--- src/rtl/clk_div_pkg.sv ---
// Shared constants and helpers for the multi-channel clock divider.
// Holds default counter width, default period and channel-index width.
package clk_div_pkg;

  localparam int          DEF_CNT_W = 32;
  localparam int unsigned DEF_DIV   = 100000000;

  // Width of a channel index; never below one bit.
  function automatic int ch_w(input int n);
    return (n > 1) ? $clog2(n) : 1;
  endfunction

endpackage

--- src/rtl/clk_div_channel.sv ---
// One divider channel: counter, active and pending divisors.
// Ports: clk, rst, en, sync_restart, wr, wr_div -> tick, clkout, pend.
module clk_div_channel
  import clk_div_pkg::*;
#(
  parameter int          CNT_W       = DEF_CNT_W,
  parameter int unsigned DEFAULT_DIV = DEF_DIV
) (
  input  logic             clk,
  input  logic             rst,
  input  logic             en,
  input  logic             sync_restart,
  input  logic             wr,
  input  logic [CNT_W-1:0] wr_div,
  output logic             tick,
  output logic             clkout,
  output logic             pend
);

  logic [CNT_W-1:0] cnt;
  logic [CNT_W-1:0] cur_div;
  logic [CNT_W-1:0] pend_div;
  logic             run;
  logic             last;
  logic             apply;

  assign run   = en & ~sync_restart;
  assign last  = (cnt == cur_div - CNT_W'(1));
  // A pending divisor lands only where cnt returns to 0.
  assign apply = pend & (sync_restart | (en & last));

  always_ff @(posedge clk) begin
    if (rst) begin
      cnt      <= '0;
      cur_div  <= CNT_W'(DEFAULT_DIV);
      pend_div <= '0;
      pend     <= 1'b0;
      tick     <= 1'b0;
      clkout   <= 1'b0;
    end else begin
      tick   <= run & last;
      clkout <= run & (cnt >= (cur_div >> 1));

      if (!run || last) cnt <= '0;
      else              cnt <= cnt + CNT_W'(1);

      if (wr && !run) begin
        // Idle or restarting: counter is at 0, safe to switch now.
        cur_div <= wr_div;
        pend    <= 1'b0;
      end else if (wr) begin
        // Older pending value retires first; new one queues behind it.
        if (apply) cur_div <= pend_div;
        pend_div <= wr_div;
        pend     <= 1'b1;
      end else if (apply) begin
        cur_div <= pend_div;
        pend    <= 1'b0;
      end
    end
  end

endmodule

--- src/rtl/multi_channel_clock_divider.sv ---
// CHANNELS independent programmable clock dividers with a shared write port.
// Ports: clk, rst, en, sync_restart, cfg_* -> cfg_err, pend, tick, clkout.
module multi_channel_clock_divider
  import clk_div_pkg::*;
#(
  parameter int          CHANNELS    = 4,
  parameter int          CNT_W       = DEF_CNT_W,
  parameter int unsigned DEFAULT_DIV = DEF_DIV
) (
  input  logic                        clk,
  input  logic                        rst,
  input  logic [CHANNELS-1:0]         en,
  input  logic                        sync_restart,
  input  logic                        cfg_we,
  input  logic [ch_w(CHANNELS)-1:0]   cfg_ch,
  input  logic [CNT_W-1:0]            cfg_div,
  output logic                        cfg_err,
  output logic [CHANNELS-1:0]         pend,
  output logic [CHANNELS-1:0]         tick,
  output logic [CHANNELS-1:0]         clkout
);

  localparam int CH_W = ch_w(CHANNELS);

  logic cfg_ok;

  assign cfg_ok = (cfg_div != '0) &&
                  (32'(cfg_ch) < 32'(CHANNELS));

  always_ff @(posedge clk) begin
    if (rst) cfg_err <= 1'b0;
    else     cfg_err <= cfg_we & ~cfg_ok;
  end

  for (genvar i = 0; i < CHANNELS; i++) begin : g_ch
    logic wr;

    assign wr = cfg_we & cfg_ok & (cfg_ch == CH_W'(i));

    clk_div_channel #(
      .CNT_W       (CNT_W),
      .DEFAULT_DIV (DEFAULT_DIV)
    ) u_ch (
      .clk          (clk),
      .rst          (rst),
      .en           (en[i]),
      .sync_restart (sync_restart),
      .wr           (wr),
      .wr_div       (cfg_div),
      .tick         (tick[i]),
      .clkout       (clkout[i]),
      .pend         (pend[i])
    );
  end

endmodule

--- config.mk ---
export PLATFORM = ihp-sg13g2
export DESIGN_NAME = multi_channel_clock_divider
export DESIGN_NICKNAME = d
export VERILOG_FILES = /design/src/rtl/clk_div_pkg.sv /design/src/rtl/clk_div_channel.sv /design/src/rtl/multi_channel_clock_divider.sv
export SDC_FILE = /design/constraint.sdc
export NUM_CORES = 1
export LEC_CHECK = 0
export ABC_AREA = 0
export BUFFER_PORTS_ARGS = -buffer_cell sg13g2_buf_2
export CORE_MARGIN = 20
export CORE_UTILIZATION = 65
export CTS_BUF_LIST = sg13g2_buf_8 sg13g2_buf_16
export DETAILED_ROUTE_END_ITERATION = 8
export PLACE_DENSITY = 0.84
export SYNTH_ARGS = -nofsm -noshare
export SYNTH_HDL_FRONTEND = slang
export SYNTH_SLANG_ARGS = --single-unit
--- constraint.sdc ---
create_clock -name clk -period 4.6 [get_ports clk]
set_input_delay 0.92 -clock clk [delete_from_list [all_inputs] [get_ports clk]]
set_output_delay 0.92 -clock clk [all_outputs]
set_load 0.01 [all_outputs]
Yosys cells after proc, flatten, opt, wreduce, memory -nomap -nowiden:

Cells that the tools add are included.

* register bits after elaboration: 397
* input port bits: 42
* logic and storage cells: 130

* $add $sub $neg: 8
* order comparisons: 4
* equality and inequality tests: 7
* mux-type cells: 16
* bitwise gates (word level): 36
* reductions and logical operators: 34

Operator list (number)
* $mux 32: 8
* $add 32x1->32 const B: 4
* $eq 32x32->1: 4
* $ge 32x31->1: 4
* $sub 32x1->32 const B: 4
* $reduce_bool 32->1: 1
* $and 1x1->1: 26
* $reduce_bool 2->1: 8
* $reduce_or 2->1: 8
* $mux 1: 8
* $reduce_and 2->1: 4
* $not 1->1: 6
* $eq 2x2->1 const B: 2
* $logic_and 1x1->1: 4
* $logic_not 1->1: 4
* $logic_or 1x1->1: 4
* $or 1x1->1: 4
* $eq 2x1->1 const B: 1
* $logic_not 2->1: 1

Logic depth before layout (Yosys ltp):

Gate-level depths: netlist (run 1).

* depth after elaboration: 7
* mapped depth: 16

Hierarchy:

A second synthesis (run 1) with hierarchy kept.

* cells, all modules: 3811
* area total of the unflattened synthesis: 52581.9 µm²

Modules (own cells, without submodules)
* clk_div_channel: times used 4, cells each 947, area each 13056.1 µm², seq. area each 4849.9 µm²
* multi_channel_clock_divider: times used 1, cells each 23, area each 357.4 µm², seq. area each 49.0 µm²

Worst setup path before layout (run 1):

OpenSTA, ideal clock, no wires.

* path type: input to register
* start: in cfg_div[24]
* end: reg g_ch[0].u_ch.cur_div[14]
* setup time: 0.122 ns
* arrival: 2.338 ns
* required time: 4.478 ns
* slack: 2.140 ns
* stages: 13
* path buffers: 5
* cell sequence: buf_2 nor4_1 nand4_1 o21ai_1 buf_1 nor3_1 nor2b_1 buf_2 or2_1 o21ai_1 buf_4 buf_8 mux2_1

* longest elaborated chain between the ends: 5
* elaborated cells on any way between the ends: 6

Ends and longest elaborated chain
* from (decl): line multi_channel_clock_divider.sv:16 `input logic [CNT_W-1:0] cfg_div,`
* $reduce_bool 32->1 *: line multi_channel_clock_divider.sv:27 `assign cfg_ok = (cfg_div != '0) &&`
* $and 1x1->1 * (2 in a row): line multi_channel_clock_divider.sv:38 `assign wr = cfg_we & cfg_ok & (cfg_ch == CH_W'(i));`
* $logic_and 1x1->1 *: line clk_div_channel.sv:47 `if (wr && !run) begin`
* $mux 32 / $reduce_bool 2->1 (equally long branches)
* to (signal assigned): line clk_div_channel.sv:49 `cur_div <= wr_div;`
* to (signal assigned): line clk_div_channel.sv:53 `if (apply) cur_div <= pend_div;`
* to (signal assigned): line clk_div_channel.sv:57 `cur_div <= pend_div;`
* to (decl): line clk_div_channel.sv:21 `logic [CNT_W-1:0] cur_div;`

Every way passes the cells marked *; elsewhere a longest branch is shown, timed or not.
A chain may end at the register's enable or synchronous reset.

Worst setup path after layout (run 1):

* start: in cfg_div[5]
* end: reg g_ch[2].u_ch.cur_div[4]

* longest elaborated chain between the ends: 5
* elaborated cells on any way between the ends: 6

Ends and longest elaborated chain (line)
* $reduce_bool 32->1 *: multi_channel_clock_divider.sv:27
* $and 1x1->1 * (2 in a row): multi_channel_clock_divider.sv:38
* $logic_and 1x1->1 *: clk_div_channel.sv:47
* $mux 32 / $reduce_bool 2->1 (equally long branches)
* to (signal assigned): clk_div_channel.sv:49
* to (signal assigned): clk_div_channel.sv:53
* to (signal assigned): clk_div_channel.sv:57
* to (decl): clk_div_channel.sv:21

Marks and branches as above.

==> key figures, run 1 <==
Power
  – Switching Fraction: approximately 18%
  – PwrDens: approximately 150 nW/µm²
  – Net Switching: around 1.5 mW
  – Leak: between 1500 and 2000 nW
  – Clock share of power: 36.9%
  – Sequential power share: 56.6%
  – Comb pwr share: 6.5%
  – Total power draw: roughly 8.5 mW
  – VDD IR max: around 0.0048 V
  – P_int: between 6 and 7 mW

Worst setup path
  – Critical path class: primary input to register
  – Critical path endpoint: g_ch[2].u_ch.cur_div[4]$_SDFFE_PP0P_
  – Reg-to-Reg End: g_ch[3].u_ch.cur_div[5]$_SDFFE_PP0P_
  – R2r startpoint: g_ch[3].u_ch.cur_div[9]$_SDFFE_PP0P_
  – Worst Reg-to-Reg Cells: 11
  – Crit start category: primary input
  – Crit path max fanout: 8
  – Worst EP required: approximately 4800 ps
  – Critical path arrival: 3720 ps
  – Flop2flop setup slack: 1510 ps
  – Crit end category: register
  – Worst setup path startpoint: cfg_div[5]

Floorplan
  – I/O pin count: 55
  – Row count: between 70 and 80
  – N_taps: 0
  – Die Height: between 300 and 400 µm
  – DIE AREA: 104,000 µm²
  – Core Region: between 70,000 and 80,000 µm²
  – Die Width: about 320 µm
  – Starting Density: approximately two thirds

STA
  – Period utilization: between 70% and 80%
  – Final max-slew violation count: 0
  – Worst slew pin tran: 708 ps
  – Fmax: approximately 280 MHz
  – Setup_tns: 0 ps
  – Fin. Hold Viols: 0
  – Crit path time final: 3560 ps
  – RSZ-0062 raised after global routing: no
  – # setup viols final: 0
  – Slew HR: between 70% and 80%
  – Max-fanout violation count: 0
  – Skew final: around 7.6 ps

CTS
  – Clk root buf: buf_16
  – Cts hold-fix bufs: 0
  – CTS tree: done
  – Clock transition at path regs: 20 ps
  – H-tree depth: 3
  – Clock sink count: approximately 400
  – Cts repair resizes: 0
  – CTS max path bufs: 3
  – Num CTS Buffers: 59
  – Worst skew pair latency: between 200 and 300 ps
  – Post-CTS setup buffers: 0

Layout
  – P&R area growth vs syn: 7.29%
  – Nets@finish: between 4,000 and 5,000
  – Post-layout util: between 70% and 80%
  – Most common cell after layout, fill and taps aside: nand2_1
  – Share of cells above drive strength 1: under 10%
  – Most frequent cells in the layout: nand2_1 (495), dfrbpq_1 (397), tiehi (397)
  – Ant. Diodes: 0
  – Non-filler instance count after layout: 4,065
  – # fillers: roughly 3,800

GRT
  – Vias in the first global route: roughly 24,000
  – Largest net degree at the start of global routing: 9
  – Global route total overflow: 0
  – First-pass GRT wire length: around 160 mm
  – Initial antenna violation count: 1
  – Total track usage: 12.6%

Route
  – Post-DR wirelength/cell: around 25 µm
  – Drt first pass iters: 5
  – Routed via count: around 26,000
  – Remaining DRCs: 0
  – First DRT Iteration DRCs: 1,582
  – DR vias/cell: roughly 6.3
  – DRT antenna net count: 0
  – Overall routed net length: around 100 mm

Synthesis
  – Mapped Area: 51,700 µm²
  – Syn Inst Count: 3,781
  – Syn avg cell area: about 14 µm²
  – Dominant synthesized flop cell: dfrbpq_1
  – Sequential-to-total area share from yosys stat: 37.6%
  – Yosys reg bits: roughly 400
  – Synth Warn #: 1
  – Netlist cell types: 37

Min path
  – Hold Crit Class: register to register
  – Hold Startpoint: g_ch[2].u_ch.cnt[0]$_SDFF_PP0_

Placement
  – Dpl cells: ~4,000
  – Final Wtd Congestion: between 0.5 and 0.6
  – DP Wirelength: between 70 and 80 mm
  – PortBufs: between 50 and 60

Outcome
  – Outcome: complete, no violations

Job
  – Max_cap viols: 0
cell usage after synthesis (all sizes together) (88+ instances only):
| master | instances | area, µm² |
|---|---|---|
| a21oi | 272 | 2480 |
| and2 | 88 | 798 |
| buf | 531 | 4730 |
| dfrbpq | 397 | 19400 |
| inv | 102 | 555 |
| nand2 | 496 | 3600 |
| nand2b | 117 | 1070 |
| nand3 | 236 | 2140 |
| nand4 | 105 | 1140 |
| nor2 | 305 | 2220 |
| nor2b | 113 | 1030 |
| nor3 | 140 | 1310 |
| o21ai | 227 | 2060 |
| xnor2 | 144 | 2090 |
| xor2 | 106 | 1540 |
worst max-delay path, stage by stage:
cell,delay [ps]
buf_2,60
nor4_1,490
nand4_1,310
o21ai_1,480
nor3_1,190
and2_1,160
nand3b_1,160
nor4_1,380
buf_1,230
buf_1,190
nand2_1,100
nand3_1,60
flip-flops by register name, summed over array words and instances (netlist names):
register / count
g_ch.u_ch.cnt: 128
g_ch.u_ch.pend_div: 128
cfg_err: 1
g_ch.u_ch.pend: 4
g_ch.u_ch.cur_div: 128
g_ch.u_ch.clkout: 4
g_ch.u_ch.tick: 4
power by group through the flow:
stage | logic [mW] | registers, mW | clock network, mW
floorplan | 0.490 | 4.77 | 0
global placement | 0.524 | 4.84 | 0
detailed placement | 0.536 | 4.84 | 0
CTS | 0.540 | 4.80 | 3.14
global route | 0.611 | 4.81 | 3.26
finish | 0.554 | 4.80 | 3.13
logic make-up (layout without fill, tap and decap cells):
kind of cell,after synthesis,count (layout),share of synthesized area [%]
AOI/OAI and AO/OA,575,575,10.7
xor gates and xnor gates,250,250,7.01
buffers and inverters,633,521,10.2
DFF,397,397,37.6
muxes,76,76,2.67
other,1,397,0.0140
and+or+nand+nor,1849,1849,31.8
final cells by class:
class / instances / area (µm²) / share of cell area, %
Clock buffer: 66 / 2970 / 5.35
Inverter: 102 / 555 / 1.00
Timing Repair Buffer: 353 / 2660 / 4.79
Sequential cell: 397 / 19400 / 35.0
Tie cell: 397 / 2880 / 5.19
Multi-Input combinational cell: 2750 / 27000 / 48.6
metal layers:
layer   track usage [%]  wire (µm)  vias up
Metal1                -          -    13100
Metal2             31.2      50600    11500
Metal3             19.9      44500      978
Metal4            0.355       6240       22
Metal5                0        153        -
how the worst min path moves through the flow:
stage | to | slack (ps) | cells past startpoint
after floorplan | g_ch[3].u_ch.pend_div[30]$_SDFFE_PP0P_ | 280 | 2
after global placement | g_ch[2].u_ch.cnt[0]$_SDFF_PP0_ | 260 | 1
after detailed placement | g_ch[2].u_ch.cnt[0]$_SDFF_PP0_ | 260 | 1
after CTS | g_ch[2].u_ch.cnt[0]$_SDFF_PP0_ | 270 | 1
after global routing | g_ch[2].u_ch.cnt[0]$_SDFF_PP0_ | 280 | 1
final | g_ch[2].u_ch.cnt[0]$_SDFF_PP0_ | 260 | 1
per-stage QoR:
stage / hold slack (ps) / cell area (µm²) / setup slack (ps)
6_report: 263 / 55500 / 1040
5_1_grt: 276 / 55500 / 837
4_1_cts: 267 / 55500 / 1110
3_5_place_dp: 259 / 52500 / 769
3_3_place_gp: 257 / 52500 / 861
2_1_floorplan: 277 / 54600 / 2140
(Power assumes the default switching activity.)
==> run 2: changes to the inputs <==
--- a/config.mk
+++ b/config.mk
@@ -8,10 +8,10 @@
 export ABC_AREA = 0
 export BUFFER_PORTS_ARGS = -buffer_cell sg13g2_buf_2
 export CORE_MARGIN = 20
-export CORE_UTILIZATION = 65
+export CORE_UTILIZATION = 58
 export CTS_BUF_LIST = sg13g2_buf_8 sg13g2_buf_16
 export DETAILED_ROUTE_END_ITERATION = 8
-export PLACE_DENSITY = 0.84
+export PLACE_DENSITY = 0.79
 export SYNTH_ARGS = -nofsm -noshare
 export SYNTH_HDL_FRONTEND = slang
 export SYNTH_SLANG_ARGS = --single-unit
==> constraint.sdc (replaced) <==
create_clock -name clk -period 2.9 [get_ports clk]
set_input_delay 0.58 -clock clk [delete_from_list [all_inputs] [get_ports clk]]
set_output_delay 0.58 -clock clk [all_outputs]
set_load 0.01 [all_outputs]
==> key figures, run 2 (same netlist as run 1, synthesis figures left out) <==
Route
  – DRT antenna net count: 0
  – Overall routed net length: 103 mm
  – Post-DR wirelength/cell: around 25 µm
  – Routed via count: 25,500
  – First DRT Iteration DRCs: approximately 1,400
  – Drt first pass iters: 5
  – DR vias/cell: ~6.2
  – Remaining DRCs: 0

Worst setup path
  – Worst setup path startpoint: g_ch[0].u_ch.cur_div[0]$_SDFFE_PP0P_
  – Critical path class: register to register
  – Worst EP required: between 3000 and 4000 ps
  – Crit end category: register
  – Critical path arrival: 2780 ps
  – Slowest stage cell on the critical path: nor4_2
  – Crit start category: register
  – Most used cell, CP: buf_1
  – Crit path max fanout: 8
  – R2r startpoint: g_ch[0].u_ch.cur_div[0]$_SDFFE_PP0P_
  – CP Cell Sequence: or4_1 -> nor4_2 -> buf_1 -> nand3_1 -> xnor2_1 -> a221oi_1 -> or3_1 -> nor4_1 -> nand2b_1 -> buf_1 -> buf_1 -> nor2_1
  – CP peak stage delay: 310 ps

CTS
  – Post-CTS setup buffers: 0
  – Cts hold-fix bufs: 0
  – H-tree depth: 3
  – Cts repair resizes: 0
  – CTS max path bufs: 3
  – Clk root buf: buf_16
  – Worst skew pair latency: ~290 ps
  – Num CTS Buffers: 59
  – CTS tree: done
  – Clock transition at path regs: ~30 ps
  – Clock sink count: around 400

Floorplan
  – I/O pin count: 55
  – DIE AREA: around 110,000 µm²
  – Starting Density: 58.9%
  – Die Height: between 300 and 400 µm
  – N_taps: 0
  – Row count: 78
  – Core Region: ~88,000 µm²
  – Die Width: 339 µm

Min path
  – Hold Startpoint: g_ch[0].u_ch.pend_div[13]$_SDFFE_PP0P_
  – Hold Crit Class: register to register

Layout
  – Nets@finish: 4,167
  – Most common cell after layout, fill and taps aside: nand2_1
  – Most frequent cells in the layout: nand2_1 (495), dfrbpq_1 (397), tiehi (397)
  – Top flop regs: g_ch.u_ch.cnt (128), g_ch.u_ch.cur_div (128), g_ch.u_ch.pend_div (128)
  – Share of cells above drive strength 1: between 4 and 5%
  – P&R area growth vs syn: 8.64%
  – Post-layout util: between 60% and 70%
  – # fillers: 4,632

Power
  – PwrDens: roughly 240 nW/µm²
  – P_int: between 10 and 15 mW
  – VDD IR max: roughly 0.011 V
  – Sequential power share: between 50% and 60%
  – Net Switching: about 2.4 mW
  – Switching Fraction: between 15 and 20%
  – Comb pwr share: under 10%
  – Clock share of power: 36.9%
  – Total power draw: 13.5 mW
  – Leak: between 2000 and 2500 nW

STA
  – Fmax: between 300 and 400 MHz
  – Skew final: 8.44 ps
  – Worst slew pin tran: ~630 ps
  – Period utilization: roughly nine tenths
  – # setup viols final: 0
  – Final max-slew violation count: 0
  – Fin. Hold Viols: 0
  – Worst Slack Setup Final: 286 ps
  – RSZ-0062 raised after global routing: no
  – Slew HR: 74.9%
  – Crit path time final: roughly 2600 ps
  – Setup_tns: 0 ps
  – Max-fanout violation count: 0

Job
  – Max_cap viols: 0

Outcome
  – Outcome: complete, no violations

GRT
  – Vias in the first global route: ~25,000
  – Total track usage: between 10% and 20%
  – Global route total overflow: 0
  – First-pass GRT wire length: between 150 and 200 mm
  – Largest net degree at the start of global routing: 9
  – Initial antenna violation count: 0

Placement
  – Final Wtd Congestion: ~0.51
  – DP Wirelength: just under 80 mm
  – PortBufs: 54
  – Post-place setup slack: 340 ps
-- run 2: cell types whose count changed in the layout (fill, tap and decap cells not counted), sizes merged --
cell | before | now
buf | 419 | 484
antennanp | 0 | 1
-- run 2: power by group through the flow --
stage / clock network, mW / logic, mW / registers [mW]
2_1_floorplan: 0 / 0.777 / 7.57
3_3_place_gp: 0 / 0.857 / 7.67
3_5_place_dp: 0 / 0.872 / 7.67
4_1_cts: 5.01 / 0.878 / 7.62
5_1_grt: 5.21 / 0.993 / 7.63
6_report: 4.97 / 0.897 / 7.62
-- run 2: path summary, 6_finish.rpt --
check / endpoint / slack [ps] / depth (start not counted)
max reg2reg: g_ch[0].u_ch.cnt[3]$_SDFF_PP0_ / 290 / 12
min reg2reg: g_ch[0].u_ch.pend_div[13]$_SDFFE_PP0P_ / 290 / 2
min: g_ch[0].u_ch.pend_div[13]$_SDFFE_PP0P_ / 290 / 2
max: g_ch[0].u_ch.cnt[3]$_SDFF_PP0_ / 290 / 12
-- run 2: worst max-delay path, delay by kind of cell (launching register included) --
kind                   cells  cell delay [ps]
buffers and inverters      3              540
XOR/XNOR                   1              110
AO/OA/AOI/OAI              1              100
AND/OR/NAND/NOR            7             1510
flip-flops                 1              230
-- run 2: metal layers --
| layer | up-vias | track usage (%) | wire (µm) |
|---|---|---|---|
| Metal1 | 13200 | - | - |
| Metal2 | 11400 | 28.1 | 50600 |
| Metal3 | 924 | 17.9 | 44800 |
| Metal4 | 16 | 0.719 | 6930 |
| Metal5 | - | 0 | 85 |
-- run 2: cell type report --
cell class	instances	area [µm²]	area share [%]
clock buffer	66	2970	5.29
timing repair buffer	418	3350	5.96
sequential	397	19400	34.6
tie	397	2880	5.13
multi-input combinational	2750	27000	48.0
inverter	102	555	0.988
antenna	1	5.44	0.00968
-- run 2: through the flow --
step,instance area [µm²],hold WS (ps),instances
2_1_floorplan,54600,277,4177
3_3_place_gp,53200,287,4064
3_5_place_dp,53200,291,4064
4_1_cts,56200,298,4130
5_1_grt,56200,307,4130
6_report,56200,295,4131
==> run 3: changes to the inputs <==
--- a/config.mk
+++ b/config.mk
@@ -8,10 +8,10 @@
 export ABC_AREA = 0
 export BUFFER_PORTS_ARGS = -buffer_cell sg13g2_buf_2
 export CORE_MARGIN = 20
-export CORE_UTILIZATION = 58
+export CORE_UTILIZATION = 65
 export CTS_BUF_LIST = sg13g2_buf_8 sg13g2_buf_16
 export DETAILED_ROUTE_END_ITERATION = 8
-export PLACE_DENSITY = 0.79
+export PLACE_DENSITY = 0.84
 export SYNTH_ARGS = -nofsm -noshare
 export SYNTH_HDL_FRONTEND = slang
 export SYNTH_SLANG_ARGS = --single-unit
==> constraint.sdc (replaced) <==
create_clock -name clk -period 3.35 [get_ports clk]
set_input_delay 0.67 -clock clk [delete_from_list [all_inputs] [get_ports clk]]
set_output_delay 0.67 -clock clk [all_outputs]
set_load 0.01 [all_outputs]
==> key figures, run 3 (same netlist as run 1, synthesis figures left out) <==
Route
  – Overall routed net length: ~100 mm
  – DRT antenna net count: 0
  – Post-DR wirelength/cell: around 25 µm
  – DR WL Metal4: 6.31 mm
  – First DRT Iteration DRCs: roughly 1,600
  – Wire length on Metal2: 50.5 mm
  – Drt first pass iters: 5
  – Remaining DRCs: 0
  – DR vias/cell: about 6.3
  – Wire length on Metal3: between 40 and 50 mm
  – Routed via count: 25,800

Layout
  – Top flop regs: g_ch.u_ch.cnt (128), g_ch.u_ch.cur_div (128), g_ch.u_ch.pend_div (128)
  – Nets@finish: 4,130
  – Most common cell after layout, fill and taps aside: nand2_1
  – # fillers: 3,755
  – Ant. Diodes: 0
  – Post-layout util: around 70%
  – Most frequent cells in the layout: nand2_1 (495), dfrbpq_1 (397), tiehi (397)
  – Share of cells above drive strength 1: 3.93%
  – P&R area growth vs syn: 7.77%

Worst setup path
  – Critical path class: register to register
  – CP Cell Sequence: or4_1 -> nor4_2 -> nand4_1 -> or3_1 -> a22oi_1 -> nand3b_1 -> nor4_2 -> o21ai_1 -> buf_8 -> mux2_1
  – Most used cell, CP: nor4_2
  – CP peak stage delay: between 300 and 400 ps
  – Flop2flop setup slack: between 500 and 600 ps
  – Critical path arrival: 2950 ps
  – Crit end category: register
  – Crit start category: register
  – Crit path max fanout: 8
  – Worst EP required: 3520 ps
  – Slowest stage cell on the critical path: nor4_2

Power
  – Sequential power share: 56.6%
  – PwrDens: between 200 and 250 nW/µm²
  – Net Switching: approximately 2.0 mW
  – P_int: 9.62 mW
  – Leak: between 1500 and 2000 nW
  – Comb pwr share: approximately 6.6%
  – Clock share of power: between 30% and 40%
  – VDD IR max: around 0.0085 V
  – Switching Fraction: between 10% and 20%

CTS
  – H-tree depth: 3
  – Clk root buf: buf_16
  – Cts repair resizes: 0
  – Clock sink count: ~400
  – Post-CTS setup buffers: 0
  – CTS max path bufs: 3
  – Cts hold-fix bufs: 0
  – Clock transition at path regs: 20 ps
  – CTS tree: done
  – Num CTS Buffers: between 50 and 60
  – Worst skew pair latency: just under 300 ps

STA
  – Crit path time final: between 2000 and 3000 ps
  – Skew final: 7.55 ps
  – Worst slew pin tran: 718 ps
  – Fin. Hold Viols: 0
  – Slew HR: 71.4%
  – Setup_tns: 0 ps
  – # setup viols final: 0
  – Fmax: 360 MHz
  – Period utilization: 82.8%
  – Final max-slew violation count: 0
  – Max-fanout violation count: 0
  – RSZ-0062 raised after global routing: no

GRT
  – Global route total overflow: 0
  – Total track usage: between 10% and 20%
  – Vias in the first global route: between 20,000 and 25,000
  – First-pass GRT wire length: roughly 160 mm
  – Largest net degree at the start of global routing: 9
  – Initial antenna violation count: 0

Min path
  – Hold Crit Class: register to register

Floorplan
  – Die Height: 322 µm
  – Row count: between 70 and 80
  – I/O pin count: 55
  – Die Width: about 320 µm
  – N_taps: 0
  – DIE AREA: about 100,000 µm²
  – Core Region: approximately 78,000 µm²
  – Starting Density: between 60% and 70%

Placement
  – Final Wtd Congestion: roughly 0.5
  – PortBufs: 54
  – DP Wirelength: roughly 77 mm

Outcome
  – Outcome: complete, no violations

Job
  – Max_cap viols: 0
## run 3: layer usage
layer	vias to the layer above	track usage (%)	part of all wire, %
Metal3	1013	20.0	44
Metal1	13100	-	-
Metal4	19	0.384	6.2
Metal5	-	0	0.19
Metal2	11600	31.3	50
## run 3: critical path: cells and delay by family, from the launching register on
family	cells	cell delay, ps
AOI/OAI and AO/OA	2	420
buffers and inverters	1	170
DFF	1	240
muxes	1	130
and+or+nand+nor	6	1690
## run 3: power by group through the flow
stage / Clock, mW / Combinational [mW] / Sequential [mW]
final: 4.30 / 0.764 / 6.60
after global routing: 4.49 / 0.846 / 6.60
after CTS: 4.31 / 0.743 / 6.59
after detailed placement: 0 / 0.737 / 6.64
after global placement: 0 / 0.723 / 6.64
after floorplan: 0 / 0.672 / 6.55
## run 3: cell type report
cell class / instances / area [µm²] / share of cell area [%]
inverters: 102 / 555 / 0.996
flip-flops and latches: 397 / 19400 / 34.9
repair buffers: 381 / 2910 / 5.21
tie cells: 397 / 2880 / 5.17
multi-input cells: 2750 / 27000 / 48.4
clock buffers: 66 / 2970 / 5.33
## run 3: path summary, 6_finish.rpt
path,to,from,cells past startpoint
min,g_ch[0].u_ch.pend_div[15]$_SDFFE_PP0P_,g_ch[0].u_ch.pend_div[15]$_SDFFE_PP0P_,2
max,g_ch[0].u_ch.cur_div[16]$_SDFFE_PP1P_,g_ch[0].u_ch.cur_div[0]$_SDFFE_PP0P_,10
max reg2reg,g_ch[0].u_ch.cur_div[16]$_SDFFE_PP1P_,g_ch[0].u_ch.cur_div[0]$_SDFFE_PP0P_,10
min reg2reg,g_ch[0].u_ch.pend_div[15]$_SDFFE_PP0P_,g_ch[0].u_ch.pend_div[15]$_SDFFE_PP0P_,2
## run 3: through the flow
| step | total power [mW] | std cells | setup WS, ps | cell area [µm²] | hold WS [ps] |
|---|---|---|---|---|---|
| 6_report | 11.7 | 4093 | 575 | 55800 | 296 |
| 5_1_grt | 11.9 | 4093 | 375 | 55800 | 313 |
| 4_1_cts | 11.6 | 4093 | 618 | 55800 | 297 |
| 3_5_place_dp | 7.38 | 4027 | 485 | 52800 | 290 |
| 3_3_place_gp | 7.36 | 4027 | 474 | 52800 | 285 |
| 2_1_floorplan | 7.23 | 4177 | 1140 | 54600 | 277 |
